### src/rtl/uart_pkg.sv
// rtl/uart_pkg.sv - shared UART state encoding, constants and parity helper
package uart_pkg;

    typedef enum logic [2:0] {
        IDLE   = 3'd0,
        START  = 3'd1,
        DATA   = 3'd2,
        PARITY = 3'd3,
        STOP   = 3'd4
    } uart_state_e;

    localparam logic IDLE_BIT = 1'b1;
    localparam int   DATA_W   = 8;

    function automatic logic parity_bit(input logic [DATA_W-1:0] data, input logic even);
        return even ? ^data : ~^data;
    endfunction

endpackage

### src/rtl/uart_tx_op.sv
// rtl/uart_tx_op.sv - UART transmitter with one-entry holding buffer
// Optional macro UART_TX_STOP2_EN: two stop ticks instead of one.
module uart_tx_op
    import uart_pkg::*;
#(
    parameter logic VERIFY_ON   = 1'b0,
    parameter logic VERIFY_EVEN = 1'b0
) (
    input  logic              clk_i,
    input  logic              resetn_i,
    input  logic              clk_en_i,
    input  logic              datain_valid_i,
    input  logic [DATA_W-1:0] datain_i,
    output logic              datain_ready_o,
    output logic              uart_tx_o,
    output logic              busy_o
);

    uart_state_e       state_q;
    logic [DATA_W-1:0] buf_q;
    logic              buf_full_q;
    logic [DATA_W-1:0] shift_q;
    logic [2:0]        bit_sel_q;
    logic              parity_q;
    logic              tx_q;
    logic              stop_last;
    logic              load_d;
`ifdef UART_TX_STOP2_EN
    logic              stop_cnt_q;
`endif

    always_comb begin
`ifdef UART_TX_STOP2_EN
        stop_last = stop_cnt_q;
`else
        stop_last = 1'b1;
`endif
        // A buffered byte starts on any tick in IDLE or on the final stop tick.
        load_d = clk_en_i && buf_full_q &&
                 ((state_q == IDLE) || ((state_q == STOP) && stop_last));
    end

    always_ff @(posedge clk_i or negedge resetn_i) begin
        if (!resetn_i) begin
            state_q    <= IDLE;
            buf_q      <= '0;
            buf_full_q <= 1'b0;
            shift_q    <= '0;
            bit_sel_q  <= '0;
            parity_q   <= 1'b0;
            tx_q       <= IDLE_BIT;
`ifdef UART_TX_STOP2_EN
            stop_cnt_q <= 1'b0;
`endif
        end else begin
            if (datain_valid_i && !buf_full_q) begin
                buf_q      <= datain_i;
                buf_full_q <= 1'b1;
            end
            if (load_d) begin
                shift_q    <= buf_q;
                buf_full_q <= 1'b0;
                parity_q   <= parity_bit(buf_q, VERIFY_EVEN);
                tx_q       <= 1'b0;
                state_q    <= START;
            end else if (clk_en_i) begin
                case (state_q)
                    IDLE: tx_q <= IDLE_BIT;
                    START: begin
                        tx_q      <= shift_q[0];
                        bit_sel_q <= '0;
                        state_q   <= DATA;
                    end
                    DATA: begin
                        if (bit_sel_q == 3'd7) begin
`ifdef UART_TX_STOP2_EN
                            stop_cnt_q <= 1'b0;
`endif
                            if (VERIFY_ON) begin
                                tx_q    <= parity_q;
                                state_q <= PARITY;
                            end else begin
                                tx_q    <= IDLE_BIT;
                                state_q <= STOP;
                            end
                        end else begin
                            bit_sel_q <= bit_sel_q + 3'd1;
                            shift_q   <= {1'b0, shift_q[DATA_W-1:1]};
                            tx_q      <= shift_q[1];
                        end
                    end
                    PARITY: begin
`ifdef UART_TX_STOP2_EN
                        stop_cnt_q <= 1'b0;
`endif
                        tx_q    <= IDLE_BIT;
                        state_q <= STOP;
                    end
                    STOP: begin
                        tx_q <= IDLE_BIT;
`ifdef UART_TX_STOP2_EN
                        if (!stop_cnt_q) stop_cnt_q <= 1'b1;
                        else             state_q    <= IDLE;
`else
                        state_q <= IDLE;
`endif
                    end
                    default: begin
                        tx_q    <= IDLE_BIT;
                        state_q <= IDLE;
                    end
                endcase
            end
        end
    end

    assign datain_ready_o = ~buf_full_q;
    assign uart_tx_o      = tx_q;
    assign busy_o         = (state_q != IDLE) || buf_full_q;

endmodule

### config.mk
export PLATFORM = asap7
export DESIGN_NAME = uart_tx_op
export DESIGN_NICKNAME = d
export VERILOG_FILES = /design/src/rtl/uart_pkg.sv /design/src/rtl/uart_tx_op.sv
export SDC_FILE = /design/constraint.sdc
export NUM_CORES = 1
export LEC_CHECK = 0
export ABC_AREA = 1
export BUFFER_PORTS_ARGS = -buffer_cell BUFx2_ASAP7_75t_R
export CAP_MARGIN = 10
export CORE_MARGIN = 2
export CORE_UTILIZATION = 40
export CORNER = BC
export CTS_CLUSTER_DIAMETER = 25
export DETAILED_ROUTE_END_ITERATION = 16
export PLACE_DENSITY = 0.68
export SYNTH_ARGS = -nofsm -noshare
export SYNTH_HDL_FRONTEND = slang
export SYNTH_SLANG_ARGS = --single-unit
### constraint.sdc
# times in ps, capacitances in fF
create_clock -name clk_i -period 185 [get_ports clk_i]
set_clock_uncertainty 5 [all_clocks]
set_input_delay 18.5 -clock clk_i [delete_from_list [all_inputs] [get_ports clk_i]]
set_output_delay 18.5 -clock clk_i [all_outputs]
set_load 5 [all_outputs]
### asap7_excerpts/config.mk
# Excerpt of asap7/config.mk
# A value set with ?= is a default, which the design's own settings replace.
export DONT_USE_CELLS          = *x1p*_ASAP7* *xp*_ASAP7*
export DONT_USE_CELLS          += SDF* ICG*
export MIN_ROUTING_LAYER       ?= M2
export MIN_CLK_ROUTING_LAYER   ?= M4
export MAX_ROUTING_LAYER       ?= M7
### asap7_excerpts/tech.lef
# Excerpt of asap7/lef/asap7_tech_1x_201209.lef
LAYER M1
  TYPE ROUTING ;
  DIRECTION VERTICAL ;
  PITCH 0.036 ;
  WIDTH 0.018 ;
END M1
LAYER M2
  TYPE ROUTING ;
  DIRECTION HORIZONTAL ;
  WIDTH 0.018 ;
  PITCH 0.045 0.036 ;
END M2
LAYER M3
  TYPE ROUTING ;
  DIRECTION VERTICAL ;
  PITCH 0.036 ;
  WIDTH 0.018 ;
END M3
LAYER M4
  TYPE ROUTING ;
  DIRECTION HORIZONTAL ;
  PITCH 0.048 ;
  WIDTH 0.024 ;
END M4
LAYER M5
  TYPE ROUTING ;
  DIRECTION VERTICAL ;
  PITCH 0.048 ;
  WIDTH 0.024 ;
END M5
LAYER M6
  TYPE ROUTING ;
  DIRECTION HORIZONTAL ;
  PITCH 0.064 ;
  WIDTH 0.032 ;
END M6
LAYER M7
  TYPE ROUTING ;
  DIRECTION VERTICAL ;
  PITCH 0.064 ;
  WIDTH 0.032 ;
  TYPE ROUTING ;
  DIRECTION VERTICAL ;
END M7
# Excerpt of asap7/lef/asap7sc7p5t_28_R_1x_220121a.lef
SITE asap7sc7p5t
  CLASS CORE ;
  SIZE 0.054 BY 0.270 ;
END asap7sc7p5t
### asap7_excerpts/setRC.tcl
# Excerpt of asap7/setRC.tcl
# Resistance in kohm and capacitance in fF, per um of wire. Final timing uses extracted values instead.
set_layer_rc -layer M2 -resistance 4.62311E-02 -capacitance 1.84542E-01
set_layer_rc -layer M3 -resistance 3.63251E-02 -capacitance 1.53955E-01
set_layer_rc -layer M4 -resistance 2.03083E-02 -capacitance 1.89434E-01
set_layer_rc -layer M5 -resistance 1.93005E-02 -capacitance 1.71593E-01
set_layer_rc -layer M6 -resistance 1.18619E-02 -capacitance 1.76146E-01
set_layer_rc -layer M7 -resistance 1.25311E-02 -capacitance 1.47030E-01
set_wire_rc -signal -resistance 3.23151E-02 -capacitance 1.73323E-01
set_wire_rc -clock -resistance 5.13971E-02 -capacitance 1.44549E-01
### asap7_excerpts/cells.lib
/* An excerpt, not the whole library; the values are those that the flow read. Cells: for some kinds
   of gate, the type with the most total area after synthesis of the first run. It also covers part
   of the worst setup path after layout of the first run. Delay tables are given for some arcs of
   that path, cut to the rows and columns near its slews and loads. The other tables are samples,
   cut to their first index points. All files have the units and conditions of the first. Everything
   else is left out. */
/* asap7/lib/NLDM/asap7sc7p5t_AO_RVT_FF_nldm_211120.lib.gz */
library (asap7sc7p5t_AO_RVT_FF_nldm_211120) {
  delay_model : table_lookup;
  capacitive_load_unit (1,ff);
  leakage_power_unit : "1pW";
  time_unit : "1ps";
  voltage_unit : "1V";
  input_threshold_pct_fall : 50;
  input_threshold_pct_rise : 50;
  nom_temperature : 0;
  nom_voltage : 0.77;
  output_threshold_pct_fall : 50;
  output_threshold_pct_rise : 50;
  slew_lower_threshold_pct_fall : 10;
  slew_lower_threshold_pct_rise : 10;
  slew_upper_threshold_pct_fall : 90;
  slew_upper_threshold_pct_rise : 90;
  operating_conditions (PVT_0P77V_0C) {
    process : 1;
    temperature : 0;
    voltage : 0.77;
  }
  cell (AOI21x1_ASAP7_75t_R) {
    area : 0.11664;
    leakage_power () {
      value : 80.7926;
    }
    pin (Y) {
      direction : output;
      function : "(!A1 * !B) + (!A2 * !B)";
    }
    pin (A1) {
      direction : input;
      capacitance : 1.23979;
    }
    pin (A2) {
      direction : input;
      capacitance : 1.08977;
    }
    pin (B) {
      direction : input;
      capacitance : 1.24162;
    }
  }
}
/* asap7/lib/NLDM/asap7sc7p5t_INVBUF_RVT_FF_nldm_220122.lib.gz */
library (asap7sc7p5t_INVBUF_RVT_FF_nldm_211120) {
  lu_table_template (delay_template_7x7_x1) {
    variable_1 : input_net_transition;
    variable_2 : total_output_net_capacitance;
  }
  cell (BUFx3_ASAP7_75t_R) {
    area : 0.08748;
    pin (Y) {
      direction : output;
      function : "A";
      timing () {
        related_pin : "A";
        timing_sense : positive_unate;
        timing_type : combinational;
        cell_fall (delay_template_7x7_x1) {
          index_1 ("5, 10, 20, 40");
          index_2 ("1.44, 2.88, 5.76");
          values ( \
            "12.1753, 13.7857, 16.5021", \
            "13.7892, 15.4008, 18.1104", \
            "16.8735, 18.4813, 21.196", \
            "21.4569, 23.1935, 26.0286" \
          );
        }
      }
    }
    pin (A) {
      direction : input;
      capacitance : 0.693513;
    }
  }
  cell (INVx2_ASAP7_75t_R) {
    area : 0.05832;
    pin (Y) {
      direction : output;
      function : "!A";
      timing () {
        related_pin : "A";
        timing_sense : negative_unate;
        timing_type : combinational;
        cell_fall (delay_template_7x7_x1) {
          index_1 ("40, 80, 160");
          index_2 ("1.44, 2.88, 5.76");
          values ( \
            "8.81972, 12.6278, 18.3764", \
            "10.8972, 15.9492, 23.5895", \
            "13.0908, 19.7824, 30.0078" \
          );
        }
      }
    }
    pin (A) {
      direction : input;
      capacitance : 1.32045;
    }
  }
}
/* asap7/lib/NLDM/asap7sc7p5t_OA_RVT_FF_nldm_211120.lib.gz */
library (asap7sc7p5t_OA_RVT_FF_nldm_211120) {
  cell (OAI21x1_ASAP7_75t_R) {
    area : 0.11664;
    leakage_power () {
      value : 91.5746;
    }
    pin (Y) {
      direction : output;
      function : "(!A1 * !A2) + (!B)";
    }
    pin (A1) {
      direction : input;
      capacitance : 1.23921;
    }
    pin (A2) {
      direction : input;
      capacitance : 1.07892;
    }
    pin (B) {
      direction : input;
      capacitance : 1.37889;
    }
  }
}
/* asap7/lib/NLDM/asap7sc7p5t_SIMPLE_RVT_FF_nldm_211120.lib.gz */
library (asap7sc7p5t_SIMPLE_RVT_FF_nldm_250407) {
  lu_table_template (delay_template_7x7) {
    variable_1 : input_net_transition;
    variable_2 : total_output_net_capacitance;
  }
  power_lut_template (power_template_7x7) {
    variable_1 : input_transition_time;
    variable_2 : total_output_net_capacitance;
  }
  cell (NAND2x1_ASAP7_75t_R) {
    area : 0.08748;
    cell_leakage_power : 73.0228;
    leakage_power () {
      value : 73.0228;
    }
    pin (Y) {
      direction : output;
      function : "(!A) + (!B)";
    }
    pin (A) {
      direction : input;
      capacitance : 1.07898;
    }
    pin (B) {
      direction : input;
      capacitance : 1.08055;
    }
  }
  cell (NOR2x1_ASAP7_75t_R) {
    area : 0.08748;
    cell_leakage_power : 45.8729;
    leakage_power () {
      value : 45.8729;
    }
    pin (Y) {
      direction : output;
      function : "(!A * !B)";
      internal_power () {
        related_pin : "B";
        rise_power (power_template_7x7) {
          index_1 ("5, 10, 20");
          index_2 ("0.72, 1.44");
          values ( \
            "0.582777, 0.596245", \
            "0.567803, 0.578972", \
            "0.565157, 0.570824" \
          );
        }
      }
    }
    pin (A) {
      direction : input;
      capacitance : 1.08944;
    }
    pin (B) {
      direction : input;
      capacitance : 1.10419;
    }
  }
  cell (OR4x1_ASAP7_75t_R) {
    area : 0.10206;
    pin (Y) {
      direction : output;
      function : "(A) + (B) + (C) + (D)";
      timing () {
        related_pin : "B";
        timing_sense : positive_unate;
        timing_type : combinational;
        cell_fall (delay_template_7x7) {
          index_1 ("5, 10, 20, 40");
          index_2 ("0.72, 1.44");
          values ( \
            "23.7375, 26.6206", \
            "24.6858, 27.5613", \
            "26.8262, 29.6945", \
            "30.6761, 33.656" \
          );
        }
      }
    }
    pin (A) {
      direction : input;
      capacitance : 0.65693;
    }
    pin (B) {
      direction : input;
      capacitance : 0.613645;
    }
    pin (C) {
      direction : input;
      capacitance : 0.612334;
    }
    pin (D) {
      direction : input;
      capacitance : 0.630443;
    }
  }
}
/* asap7/lib/NLDM/asap7sc7p5t_SEQ_RVT_FF_nldm_220123.lib */
library (asap7sc7p5t_SEQ_RVT_FF_nldm_220123) {
  lu_table_template (delay_template_7x7) {
    variable_1 : input_net_transition;
    variable_2 : total_output_net_capacitance;
  }
  power_lut_template (passive_power_template_7x1) {
    variable_1 : input_transition_time;
  }
  cell (DFFASRHQNx1_ASAP7_75t_R) {
    area : 0.37908;
    leakage_power () {
      value : 190.671;
    }
    pin (QN) {
      direction : output;
      function : "IQN";
      timing () {
        related_pin : "CLK";
        timing_sense : non_unate;
        timing_type : rising_edge;
        cell_rise (delay_template_7x7) {
          index_1 ("20, 40");
          index_2 ("5.76, 11.52");
          values ( \
            "60.2201, 76.7139", \
            "64.1477, 80.6348" \
          );
        }
      }
    }
    pin (CLK) {
      direction : input;
      capacitance : 0.503152;
      internal_power () {
        when : "(!D * !RESETN * !SETN * !QN)";
        rise_power (passive_power_template_7x1) {
          index_1 ("5, 10, 20");
          values ( \
            "0.3345, 0.32966, 0.324972" \
          );
        }
      }
    }
    pin (D) {
      direction : input;
      capacitance : 0.623429;
    }
    pin (RESETN) {
      direction : input;
      capacitance : 0.802909;
    }
    pin (SETN) {
      direction : input;
      capacitance : 1.16446;
    }
    ff (IQN,IQNN) {
      clear : "!SETN";
      clocked_on : "CLK";
      next_state : "!D";
      preset : "!RESETN";
    }
  }
}
# Word level (Yosys, flattened, before mapping)
# Cells that the tools add are included.
dict set report word_totals {
  reg_bits 24
  inputBits 12
  out_inout_bits 3
  wordCells 49
}
dict set report classes {
  n_addsub 1
  n_eq_ne 9
  n_mux 16
  n_bitwise 2
  n_reduce_logical 15
}
# op n
set op_table {}
lappend op_table {{8-bit 2-to-1 mux} 4}
lappend op_table {{3-bit 2-to-1 mux} 4}
lappend op_table {{3-bit one-hot mux with 4 select lines} 1}
lappend op_table {{2-bit nonzero test} 4}
lappend op_table {{3-bit by 2-bit == test with 1-bit output, second input constant} 2}
lappend op_table {{3-bit == test, second input constant} 2}
lappend op_table {{2-bit != test, second input constant} 3}
lappend op_table {{3-bit one-hot mux with 2 select lines} 1}
lappend op_table {{3-bit AND reduction} 2}
lappend op_table {{1-bit 2-to-1 mux} 5}
lappend op_table {{4-bit AND reduction} 1}
lappend op_table {{3-bit by 1-bit adder with 3-bit output, second input constant} 1}
lappend op_table {{3-bit by 1-bit == test with 1-bit output, second input constant} 1}
lappend op_table {{1-bit logical AND} 3}
lappend op_table {{3-bit zero test} 1}
lappend op_table {{3-bit != test, second input constant} 1}
lappend op_table {{3-bit nonzero test} 1}
lappend op_table {{1-bit logical OR} 2}
lappend op_table {{1-bit NOT} 2}
lappend op_table {{1-bit one-hot mux with 2 select lines} 1}
lappend op_table {{1-bit zero test} 1}

# Longest topological paths before layout
# Gate-level depths: netlist of the first run.
dict set report logic_depth {
  depth_word 5
  ltp_mapped 7
  ltp_nobuf 7
}

# Worst setup path after synthesis of the first run
# OpenSTA, ideal clock, no wires.
dict set report synth_path {
  kind {register to register}
  from {register buf_full_q}
  to {register shift_q[0]}
  setup_time_ps 15.1
  arrival_ps 192.2
  setup_slack_ps -27.2
  path_stages_with_launch 8
  synth_period_minus_slack_ps 212.2
  path_cell_list {DFFASRHQNx1 INVx1 NAND2x2 NOR2x2 BUFx6f AOI21x1 NAND2x1 NAND2x1}
}
dict set report synth_via {
  elab_chain_len 4
  elab_cells_between_ends 7
  cone_classes {eq/ne: 1; mux: 1; reduce/logical: 5}
}
# element line
set synth_rtl {}
lappend synth_rtl {{start, declared} uart_tx_op.sv:21} ;# logic buf_full_q;
lappend synth_rtl {{start signal, assigned} uart_tx_op.sv:47} ;# buf_full_q <= 1'b0;
lappend synth_rtl {{start signal, assigned} uart_tx_op.sv:58} ;# buf_full_q <= 1'b1;
lappend synth_rtl {{start signal, assigned} uart_tx_op.sv:62} ;# buf_full_q <= 1'b0;
lappend synth_rtl {{1-bit logical AND (*) (2 in a row)} uart_tx_op.sv:39} ;# load_d = clk_en_i && buf_full_q &&
lappend synth_rtl {{2-bit != test (no source line) / 2-bit nonzero test (equally long branches)} -}
lappend synth_rtl {{3-bit AND reduction (no source line)} -}
lappend synth_rtl {{end signal, assigned} uart_tx_op.sv:61} ;# shift_q <= buf_q;
lappend synth_rtl {{end signal, assigned} uart_tx_op.sv:88} ;# shift_q <= {1'b0, shift_q[DATA_W-1:1]};
lappend synth_rtl {{end, declared} uart_tx_op.sv:22} ;# logic [DATA_W-1:0] shift_q;
# Every way passes the cells marked *; elsewhere a longest branch is shown, timed or not.
# A chain may end at the register's enable or synchronous reset.

# Worst setup path in the final report of the first run
dict set report layout_path {
  from {register state_q[0]}
  to {output port busy_o}
}
dict set report layout_via {
  elab_chain_len 2
}
# element line
set layout_rtl {}
lappend layout_rtl {{start, declared} uart_tx_op.sv:19} ;# uart_state_e state_q;
lappend layout_rtl {{start signal, assigned} uart_tx_op.sv:45} ;# state_q <= IDLE;
lappend layout_rtl {{start signal, assigned} uart_tx_op.sv:65} ;# state_q <= START;
lappend layout_rtl {{start signal, assigned} uart_tx_op.sv:72} ;# state_q <= DATA;
lappend layout_rtl {{3-bit nonzero test} uart_tx_op.sv:119} ;# assign busy_o = (state_q != IDLE) || buf_full_q;
lappend layout_rtl {{1-bit logical OR} uart_tx_op.sv:119}
lappend layout_rtl {{end, declared} uart_tx_op.sv:16} ;# output logic busy_o
# Every way passes these cells.

# Use of the excerpt's cells after synthesis of the first run
# cell_type n area_um2
set synth_cell_usage {}
lappend synth_cell_usage {DFFASRHQNx1 24 9.098}
lappend synth_cell_usage {NOR2x1 25 2.187}
lappend synth_cell_usage {NAND2x1 21 1.837}
lappend synth_cell_usage {OAI21x1 15 1.750}
lappend synth_cell_usage {AOI21x1 11 1.283}
lappend synth_cell_usage {INVx2 2 0.117}
lappend synth_cell_usage {OR4x1 1 0.102}
lappend synth_cell_usage {BUFx3 1 0.087}
lappend synth_cell_usage {{types not in the excerpt (13)} 61 5.395}
lappend synth_cell_usage {{all cells} 161 21.855}

# Worst setup path after layout of the first run, arc by arc
# Extracted parasitics: loads include the wires, and delays are computed at the effective capacitance, not at the whole load.
dict set report layout_path_start {
  kind {register to output}
  launch_clk_at_ps 36.9
}
# cell_type arc edge_in_out wire_delay_in_ps input_transition_ps load_cap_fF arc_delay_ps
set layout_arcs {}
lappend layout_arcs {DFFASRHQNx1 {CLK to QN} {rise to rise} 0.0 31.7 5.89 62.7}
lappend layout_arcs {INVx2 {A to Y} {rise to fall} 0.3 45.4 2.19 11.1}
lappend layout_arcs {OR4x1 {B to Y} {fall to fall} 0.1 14.6 0.77 25.9}
lappend layout_arcs {BUFx3 {A to Y} {fall to fall} 0.0 10.2 5.21 17.3}
dict set report layout_capture {
  arrival_ps 154.9
  required_time_ps 161.5
  setup_slack_ps 6.6
}

==> out/qor.yml, run 1 <==
drt:
  drtAntennaViolNets: 0
  drtIter0Drc: 14
  routed_via_density: 5.05
  wire_per_inst_um: 1.28
  drc: 0
  first_pass_iters: 4
  m4_length_um: 36
  routed_wl_um: 365
  wl_m2_um: 148
  num_vias: 1444
  wl_m3_um: 173
power_and_ir_drop:
  ir_worst_vdd_v: 0.00773
  finalPower_mw: 1.16
  p_clk_frac: 0.092
  share_seq_of_total_power: 0.330
  pwr-share-comb: 0.578
  internal-power_mw: 0.632
  swShare: 0.456
  p_sw_mw: 0.530
  leakage_nw: 13.3
  p_per_area_nw_per_um2: 41100
synth:
  ys_async_sr_fraction: 1.00
  ys_warn_count: 1
  synth_top_flop_cell: "DFFASRHQNx1"
  synthCells: 161
  synth-seq-cells: 24
  yosys-top-cells-area: "DFFASRHQNx1, NOR2x1, NAND2x1"
  synth_cell_types: 21
  post_synth.cell_area_avg_um2: 0.136
  synth-seq-area-share: 0.416
  synth_largest_area_cell: "DFFASRHQNx1"
  synth_top_area_frac: 0.416
  netlist_area_um2: 21.9
cells_and_area:
  final_layout_size_suffix_gt1_frac: 0.286
  stdcell_count: 286
  multiInputGateArea_um2: 10.9
  fillCellCount: 286
  fin_util: 0.552
  regArea_um2: 9.10
  area_growth_pct: 29.4
  layout.nets: 247
  antennaDiodeCount: 0
sta:
  fin_crit_ps: 178
  relSlewSlack: 0.766
  setup_viol_count_final: 0
  maxSlewViolCount: 0
  holdWs_ps: 8.41
  hold_violations: 0
  worst_slew_pin_slew_ps: 74.9
  max_clock_freq_mhz: 5600
  finalCritPeriodShare: 0.965
  rsz0062_at_grt: "false"
  setup_ws_ps: 6.55
clock_tree:
  insertion_delay_ps: 37
  cts_tree: "built"
  path_clk_slew_ps: 32
  cts.path.max_buffers: 2
  htree_levels: 1
  cts_num_sinks: 24
  root_buffer: "BUFx2"
  cts_made_buffers: 3
worst_setup_path:
  worstSetupStartpointType: "register"
  ff2ff_setup_slack_ps: 11
  crit_type: "reg2out"
  worstPathRequired_ps: 162
  arrival_ps: 155
  crit_path_max_fanout: 4
  setup.worst_path.end_class: "output port"
outcome:
  outcome: "complete, no violations"
grt:
  grt_pass1_vias: 1394
  grt_overflow: 0
  grt_first_pass_wirelength_um: 621
  grt_max_degree: 24
  grt_use_total: 0.0365
place:
  port_buffers: 14
  place_hpwl_um: 269
  placed_cells: 257
  globalplace.congestion: 0.541
  dp_slack_ps: 14.4
floorplanning:
  die-area_um2: 130
  coreArea_um2: 51.2
  chipHeight_um: 11.4
  rows: 26
  ios: 15
  initial_utilization: 0.427
  die_w_um: 11.4
min_path:
  holdCritPathClass: "in2reg"
flow_run:
  maxCapViolCount: 0
cells in the final DEF (no fill, tap or decap), drive strengths merged:
cell type,count
NAND2,23
XNOR2,1
BUF,55
NAND3,1
AND2,4
INV,27
AOI21,11
AND3,1
AO21,11
TIEHI,24
NOR2,26
OAI22,1
DFFASRHQN,24
OAI21,15
OR4,1
NOR3,9
flip-flops by register name, summed over array words and instances, names as in the netlist:
| name | count |
|---|---|
| bit_sel_q | 3 |
| buf_full_q | 1 |
| buf_q | 8 |
| shift_q | 8 |
| state_q | 3 |
| uart_tx_o | 1 |
metrics by stage:
step / TNS, ps / area [um^2]
floorplan: -147 / 22.9
global placement: 0 / 25.9
detailed placement: 0 / 25.9
CTS: 0 / 28.1
global route: 0 / 28.3
finish: 0 / 28.3
worst paths after layout:
path / from / to / cells past startpoint
max in group asynchronous: resetn_i / buf_q[4] / 5
max reg2reg: state_q[0] / state_q[2] / 6
min: clk_en_i / bit_sel_q[1] / 5
min reg2reg: bit_sel_q[2] / bit_sel_q[2] / 1
min in group asynchronous: resetn_i / uart_tx_o / 5
max: state_q[0] / busy_o / 3
synthesized netlist by cell type, drive strengths merged, types with 4 or more instances:
master and instances:
AND2 4, AO21 11, AOI21 11, BUF 5, DFFASRHQN 24, INV 27, NAND2 23, NOR2 26
NOR3 9, OAI21 15
layer usage:
metal | track usage | vias up | share of wire
M7 | 0 | - | 0
M6 | 0 | 0 | 0
M5 | 0.00945 | 0 | 0.019
M4 | 0.0174 | 6 | 0.099
M3 | 0.0734 | 46 | 0.47
M2 | 0.0771 | 769 | 0.41
M1 | - | 623 | -
critical path, stage by stage, from the launching register on:
cell         delay, ps
DFFASRHQNx1         63
INVx2               11
OR4x1               26
BUFx3               17
what timing repair did:
item | in CTS | in global routing
setup endpoints to repair | 1 | 1
hold buffers | 22 | 0
pin swaps | 0 | 1
hold endpoints to repair | 33 | 0
resized for setup | 0 | 2
setup buffers | 2 | 1
cell families after synthesis:
| logic type | after synthesis | share of synthesized area |
|---|---|---|
| flip-flops | 24 | 0.416 |
| other | 1 | 0.00200 |
| AO/OA/AOI/OAI | 38 | 0.189 |
| AND/OR/NAND/NOR | 65 | 0.302 |
| buffers and inverters | 32 | 0.0827 |
| XOR/XNOR | 1 | 0.00734 |
cell type report:
cell class,count,share of cell area
Tap cell,52,0.0536
Timing Repair Buffer,51,0.144
Clock buffer,4,0.0139
Tie cell,24,0.0371
Multi-Input combinational cell,104,0.386
Inverter,27,0.0438
Sequential cell,24,0.322
power groups by stage:
stage	Clock (mW)	Sequential, mW	Combinational [mW]
5_1_grt	0.112	0.389	0.705
3_5_place_dp	0	0.394	0.633
2_1_floorplan	0	0.390	0.553
6_report	0.107	0.383	0.671
3_3_place_gp	0	0.392	0.632
4_1_cts	0.108	0.384	0.662
(Power assumes the default switching activity.)
==> run 2: changes to the inputs <==
- ABC_CLOCK_PERIOD_IN_PS: default -> 185
- REMOVE_ABC_BUFFERS: default -> 1
==> run 2 against run 1 <==
  * Non-clock buffer count down 3
  * Sequential power down 1%
  * Global-route usage about the same
  * Core utilization down 1.0 points
  * Worst setup slack better by 1.3 ps
  * Sequential cell count unchanged
  * Wire length down 2.5%
  * Cell count down 1.4%
  * Fmax up 0.71%
  * Sequential share of layout area up 0.59 points
  * Critical path type unchanged
  * Largest cell class unchanged
  * Largest power group unchanged
==> out/qor.yml, run 2 (synthesis results as in run 1) <==
min_path:
  hp-start: "clk_en_i"
  min_path_cells: 4  # -1
  holdCritPathClass: "in2reg"
clock_tree:
  insertion_delay_ps: 35  # -2 ps
  cts_num_sinks: 24  # unchanged
  root_buffer: "BUFx2"
  cts.path.max_buffers: 2  # unchanged
  path_clk_slew_ps: 28  # -4 ps
  cts_tree: "built"
  htree_levels: 1  # unchanged
  cts_made_buffers: 3  # unchanged
worst_setup_path:
  crit_path_max_incr_delay_ps: 61  # about the same
  worst_path_max_delay_cell: "DFFASRHQNx1"
  crit_type: "reg2out"
  crit_start: "state_q[0]"
  worstRegToRegCells: 5  # -1
  crit_path_max_fanout: 4  # unchanged
  worstPathRequired_ps: 162  # about the same
  arrival_ps: 154  # about the same
  setup.worst_path.end_class: "output port"
  r2r_start: "state_q[0]"
  worstSetupStartpointType: "register"
  crit_chain: "INVx2, OR4x1, BUFx2"
cells_and_area:
  multiInputGateArea_um2: 10.9  # unchanged
  final_cell_mix: "BUFx2, NOR2x1, INVx1, DFFASRHQNx1, TIEHIx1"
  fin_util: 0.542  # -0.00997
  mostFrequentLayoutCell: "BUFx2"
  fillCellCount: 279  # -2.4%
  stdcell_area_um2: 27.8  # -1.8%
  antennaDiodeCount: 0  # unchanged
  layout.nets: 244  # -1.2%
  reg.largest.list: "buf_q x8, shift_q x8"
  regArea_um2: 9.10  # unchanged
  final_layout_size_suffix_gt1_frac: 0.270  # -0.0168
  area_growth_pct: 27.0
floorplanning:
  chipHeight_um: 11.4  # unchanged
  rows: 26  # unchanged
  initial_utilization: 0.427  # unchanged
  die_w_um: 11.4  # unchanged
  die-area_um2: 130  # unchanged
  ios: 15  # unchanged
  coreArea_um2: 51.2  # unchanged
grt:
  grt_use_total: 0.0367  # +0.000129
  grt_pass1_vias: 1366  # -2.0%
  grt_overflow: 0  # unchanged
  grt_first_pass_wirelength_um: 614  # -1.1%
  grt_max_degree: 24  # unchanged
sta:
  worst_slew_pin_slew_ps: 73.2  # -1.72 ps
  rsz0062_at_grt: "false"
  finalCritPeriodShare: 0.958  # -0.00676
  setup_viol_count_final: 0  # unchanged
  maxSlewViolCount: 0  # unchanged
  tns_ps: 0  # unchanged
  fin_crit_ps: 177  # -1.25 ps
  relSlewSlack: 0.771  # +0.00539
  hold_violations: 0  # unchanged
  max_clock_freq_mhz: 5640  # +0.71%
drt:
  routed_wl_um: 356  # -2.5%
  drtAntennaViolNets: 0  # unchanged
  num_vias: 1455  # +0.76%
  wire_per_inst_um: 1.26  # -1.1%
  wl_m3_um: 164  # -5.2%
  drc: 0  # unchanged
  m4_length_um: 33  # -8.3%
  routed_via_density: 5.16  # +2.2%
  first_pass_iters: 3  # -1
  wl_m2_um: 147  # -0.68%
  drtIter0Drc: 9  # -5
place:
  dpl-instance-area_um2: 25.9  # about the same
  globalplace.congestion: 0.533  # -1.4%
  place_hpwl_um: 267  # -0.60%
  port_buffers: 14  # unchanged
power_and_ir_drop:
  ir_worst_vdd_v: 0.00814  # +5.2%
  finalPower_mw: 1.12  # -3.6%
  leakage_nw: 12.8  # -4.4%
  p_per_area_nw_per_um2: 40300  # -1.8%
flow_run:
  maxCapViolCount: 0  # unchanged
outcome:
  outcome: "complete, no violations"
==> run 2: cell count changes in the layout (fill, tap and decap cells not counted), sizes merged <==
| cell | before | now |
|---|---|---|
| BUF | 55 | 51 |
==> run 2: metrics by stage <==
step,instances,hold WS [ps],worst slack (ps)
global route,282,5.06,0.868
detailed placement,257,27.6,17.7
CTS,282,5.62,2.20
finish,282,6.89,7.80
floorplan,179,-12.3,-34.0
global placement,257,27.4,19.3
==> run 2: worst paths after layout <==
check	to	slack (ps)
worst max register to register	shift_q[3]	13
max in group asynchronous	buf_q[4]	125
worst max-delay path	busy_o	8
worst min register to register	bit_sel_q[2]	38
worst min-delay path	bit_sel_q[1]	7
min in group asynchronous	uart_tx_o	12
==> run 2: metal layers <==
metal / share of wire / global-route usage
M2: 0.41 / 0.0856
M3: 0.46 / 0.0654
M4: 0.093 / 0.0187
M5: 0.025 / 0.0101
M6: 0 / 0
M7: 0 / 0
==> run 2: area by class of cell <==
| cell class | count | share of cell area |
|---|---|---|
| Clock buffer | 3 | 0.00788 |
| Inverter | 27 | 0.0441 |
| Multi-Input combinational cell | 104 | 0.393 |
| Sequential cell | 24 | 0.328 |
| Timing Repair Buffer | 48 | 0.135 |
| Tap cell | 52 | 0.0546 |
| Tie cell | 24 | 0.0378 |
==> run 2: timing repair <==
item | 4_1_cts | 5_1_grt
setup endpoints to repair | 1 | 1
endpoints found under the hold margin | 32 | 0
hold buffers | 21 | 0
resized for setup | 0 | 1
setup buffers | 1 | 0
==> run 2: power by group <==
part | switching, mW | total, mW | internal (mW)
registers | 0.0636 | 0.378 | 0.315
clock network | 0.0564 | 0.0787 | 0.0223
logic | 0.401 | 0.663 | 0.261
==> run 2: critical path, delay by kind of cell, from the launching register on <==
| family | cells | cell delay, ps |
|---|---|---|
| buffers and inverters | 2 | 31 |
| AND/OR/NAND/NOR | 1 | 25 |
| flip-flops | 1 | 61 |
==> run 3: changes to the inputs <==
- CORE_UTILIZATION: 40 -> 45
- PLACE_DENSITY: 0.68 -> 0.74
==> run 3 against run 2 <==
  * Sequential power hardly changed
  * Clock power is 2% higher
  * Fmax is 2.6% lower
  * Non-clock buffer count is 4 higher
  * Cell area is 1.3% higher
  * Cell count is 0.71% higher
  * Critical endpoint unchanged
  * Highest routed layer unchanged
==> out/qor.yml, run 3 (synthesis results as in run 1) <==
floorplanning:
  initial_utilization: 0.468  # +0.0414
  ios: 15  # unchanged
  die-area_um2: 120  # -7.3%
  rows: 25  # -3.8%
  coreArea_um2: 46.7  # -8.8%
  chipHeight_um: 11.0  # -3.7%
  die_w_um: 11.0  # -3.7%
sta:
  relSlewSlack: 0.768  # -0.00295
  maxSlewViolCount: 0  # unchanged
  worst_slew_pin_slew_ps: 74.1  # +0.944 ps
  finalCritPeriodShare: 0.984  # +0.0258
  holdWs_ps: 4.43  # -2.46 ps
  setup_viol_count_final: 0  # unchanged
  max_clock_freq_mhz: 5500  # -2.6%
  rsz0062_at_grt: "true"
  fin_crit_ps: 182  # +4.78 ps
  setup_ws_ps: 3.02  # -4.78 ps
  hold_violations: 0  # unchanged
drt:
  wl_m3_um: 165  # +0.61%
  wl_m2_um: 143  # -2.7%
  routed_via_density: 5.21  # +1.1%
  drc: 0  # unchanged
  routed.top_layer: "M5"
  drtIter0Drc: 22  # +13
  first_pass_iters: 2  # -1
  routed_wl_um: 356  # unchanged
  wire_per_inst_um: 1.25  # -0.70%
  m4_length_um: 35  # +6.1%
  num_vias: 1481  # +1.8%
  drtAntennaViolNets: 0  # unchanged
power_and_ir_drop:
  share_seq_of_total_power: 0.329  # -0.009
  internal-power_mw: 0.621  # +3.8%
  pwr-share-comb: 0.601  # +0.009
  p_per_area_nw_per_um2: 40900  # +1.3%
  p_clk_frac: 0.070  # about the same
  finalPower_mw: 1.15  # +2.6%
  ir_worst_vdd_v: 0.00918  # +13%
  p_sw_mw: 0.528  # +1.2%
  leakage_nw: 13.3  # +4.0%
  swShare: 0.459  # -0.00632
worst_setup_path:
  setup.worst_path.end_class: "output port"
  crit_type: "reg2out"
  worst_path_max_delay_cell: "DFFASRHQNx1"
  ff2ff_setup_slack_ps: 8  # -4 ps
  worstSetupStartpointType: "register"
  crit_family: "flip-flops"
  crit_chain: "INVx1, OR4x1, BUFx3"
  worstPathRequired_ps: 162  # about the same
  crit_buf_inv: 2  # unchanged
  arrival_ps: 158  # +5 ps
  crit_path_max_fanout: 4  # unchanged
  crit_path_max_incr_delay_ps: 60  # about the same
clock_tree:
  cts_made_buffers: 3  # unchanged
  path_clk_slew_ps: 30  # +2 ps
  cts_num_sinks: 24  # unchanged
  insertion_delay_ps: 37  # about the same
  cts_tree: "built"
  htree_levels: 1  # unchanged
  root_buffer: "BUFx2"
  cts.path.max_buffers: 2  # unchanged
place:
  dp_slack_ps: 9.02  # -8.70 ps
  globalplace.congestion: 0.513  # -3.8%
  port_buffers: 14  # unchanged
  place_hpwl_um: 259  # -3.2%
  dpl-instance-area_um2: 25.9  # -0.23%
cells_and_area:
  area_growth_pct: 28.7
  fin_util: 0.603  # +0.0604
  layout.nets: 248  # +1.6%
  mostFrequentLayoutCell: "BUFx2"
  final_cell_mix: "BUFx2, INVx1, NOR2x1"
  antennaDiodeCount: 0  # unchanged
  reg.largest.list: "buf_q x8, shift_q x8"
  stdcell_area_um2: 28.1  # +1.3%
  final_layout_size_suffix_gt1_frac: 0.282  # +0.0125
grt:
  grt_pass1_vias: 1406  # +2.9%
  grt_use_total: 0.0375  # +0.000819
  grt_max_degree: 24  # unchanged
  grt_first_pass_wirelength_um: 613  # -0.16%
  grt_overflow: 0  # unchanged
flow_run:
  maxCapViolCount: 0  # unchanged
min_path:
  holdCritPathClass: "in2reg"
outcome:
  outcome: "complete, no violations"
[run 3: final timing paths]
path,cells past startpoint,to,from
worst min register to register,1,bit_sel_q[2],bit_sel_q[2]
min in group asynchronous,5,uart_tx_o,resetn_i
worst max register to register,7,bit_sel_q[1],state_q[0]
worst min-delay path,4,bit_sel_q[1],clk_en_i
worst max-delay path,3,busy_o,state_q[0]
max in group asynchronous,5,buf_q[2],resetn_i
[run 3: what timing repair did]
item / 4_1_cts / 5_1_grt
gates resized for setup: 0 / 2
endpoints found under the hold margin: 32 / 0
pin swaps: 0 / 1
setup buffers: 2 / 3
setup endpoints to repair: 1 / 8
hold buffers: 21 / 0
[run 3: cell type report]
class	instances	area (um^2)
sequential	24	9.10
tie	24	1.05
clock buffer	3	0.219
inverter	27	1.21
fill	261	18.5
timing repair buffer	52	4.17
tap	50	1.46
multi-input combinational	104	10.9
[run 3: through the flow]
step | cells | setup TNS (ps)
after floorplan | 179 | -349
after global placement | 255 | 0
after detailed placement | 255 | 0
after CTS | 281 | 0
after global routing | 284 | -1.11
final | 284 | 0
[run 3: tightest hold or removal path: cells and delay by family]
| family | cells | cell delay, ps |
|---|---|---|
| AOI/OAI and AO/OA | 2 | 17 |
| buffers and inverters | 1 | 20 |
| and+or+nand+nor | 1 | 5 |
[run 3: routing by layer]
layer | track usage | vias up
M7 | 0 | -
M6 | 0 | 0
M5 | 0.0115 | 0
M4 | 0.0177 | 13
M3 | 0.0699 | 52
M2 | 0.0835 | 792
M1 | - | 624
[run 3: power groups by stage]
stage               clock [mW]  combinational (mW)  sequential [mW]
global placement             0               0.640            0.389
global route            0.0867               0.725            0.384
finish                  0.0804               0.690            0.379
detailed placement           0               0.642            0.391
CTS                     0.0805               0.670            0.380
floorplan                    0               0.517            0.400
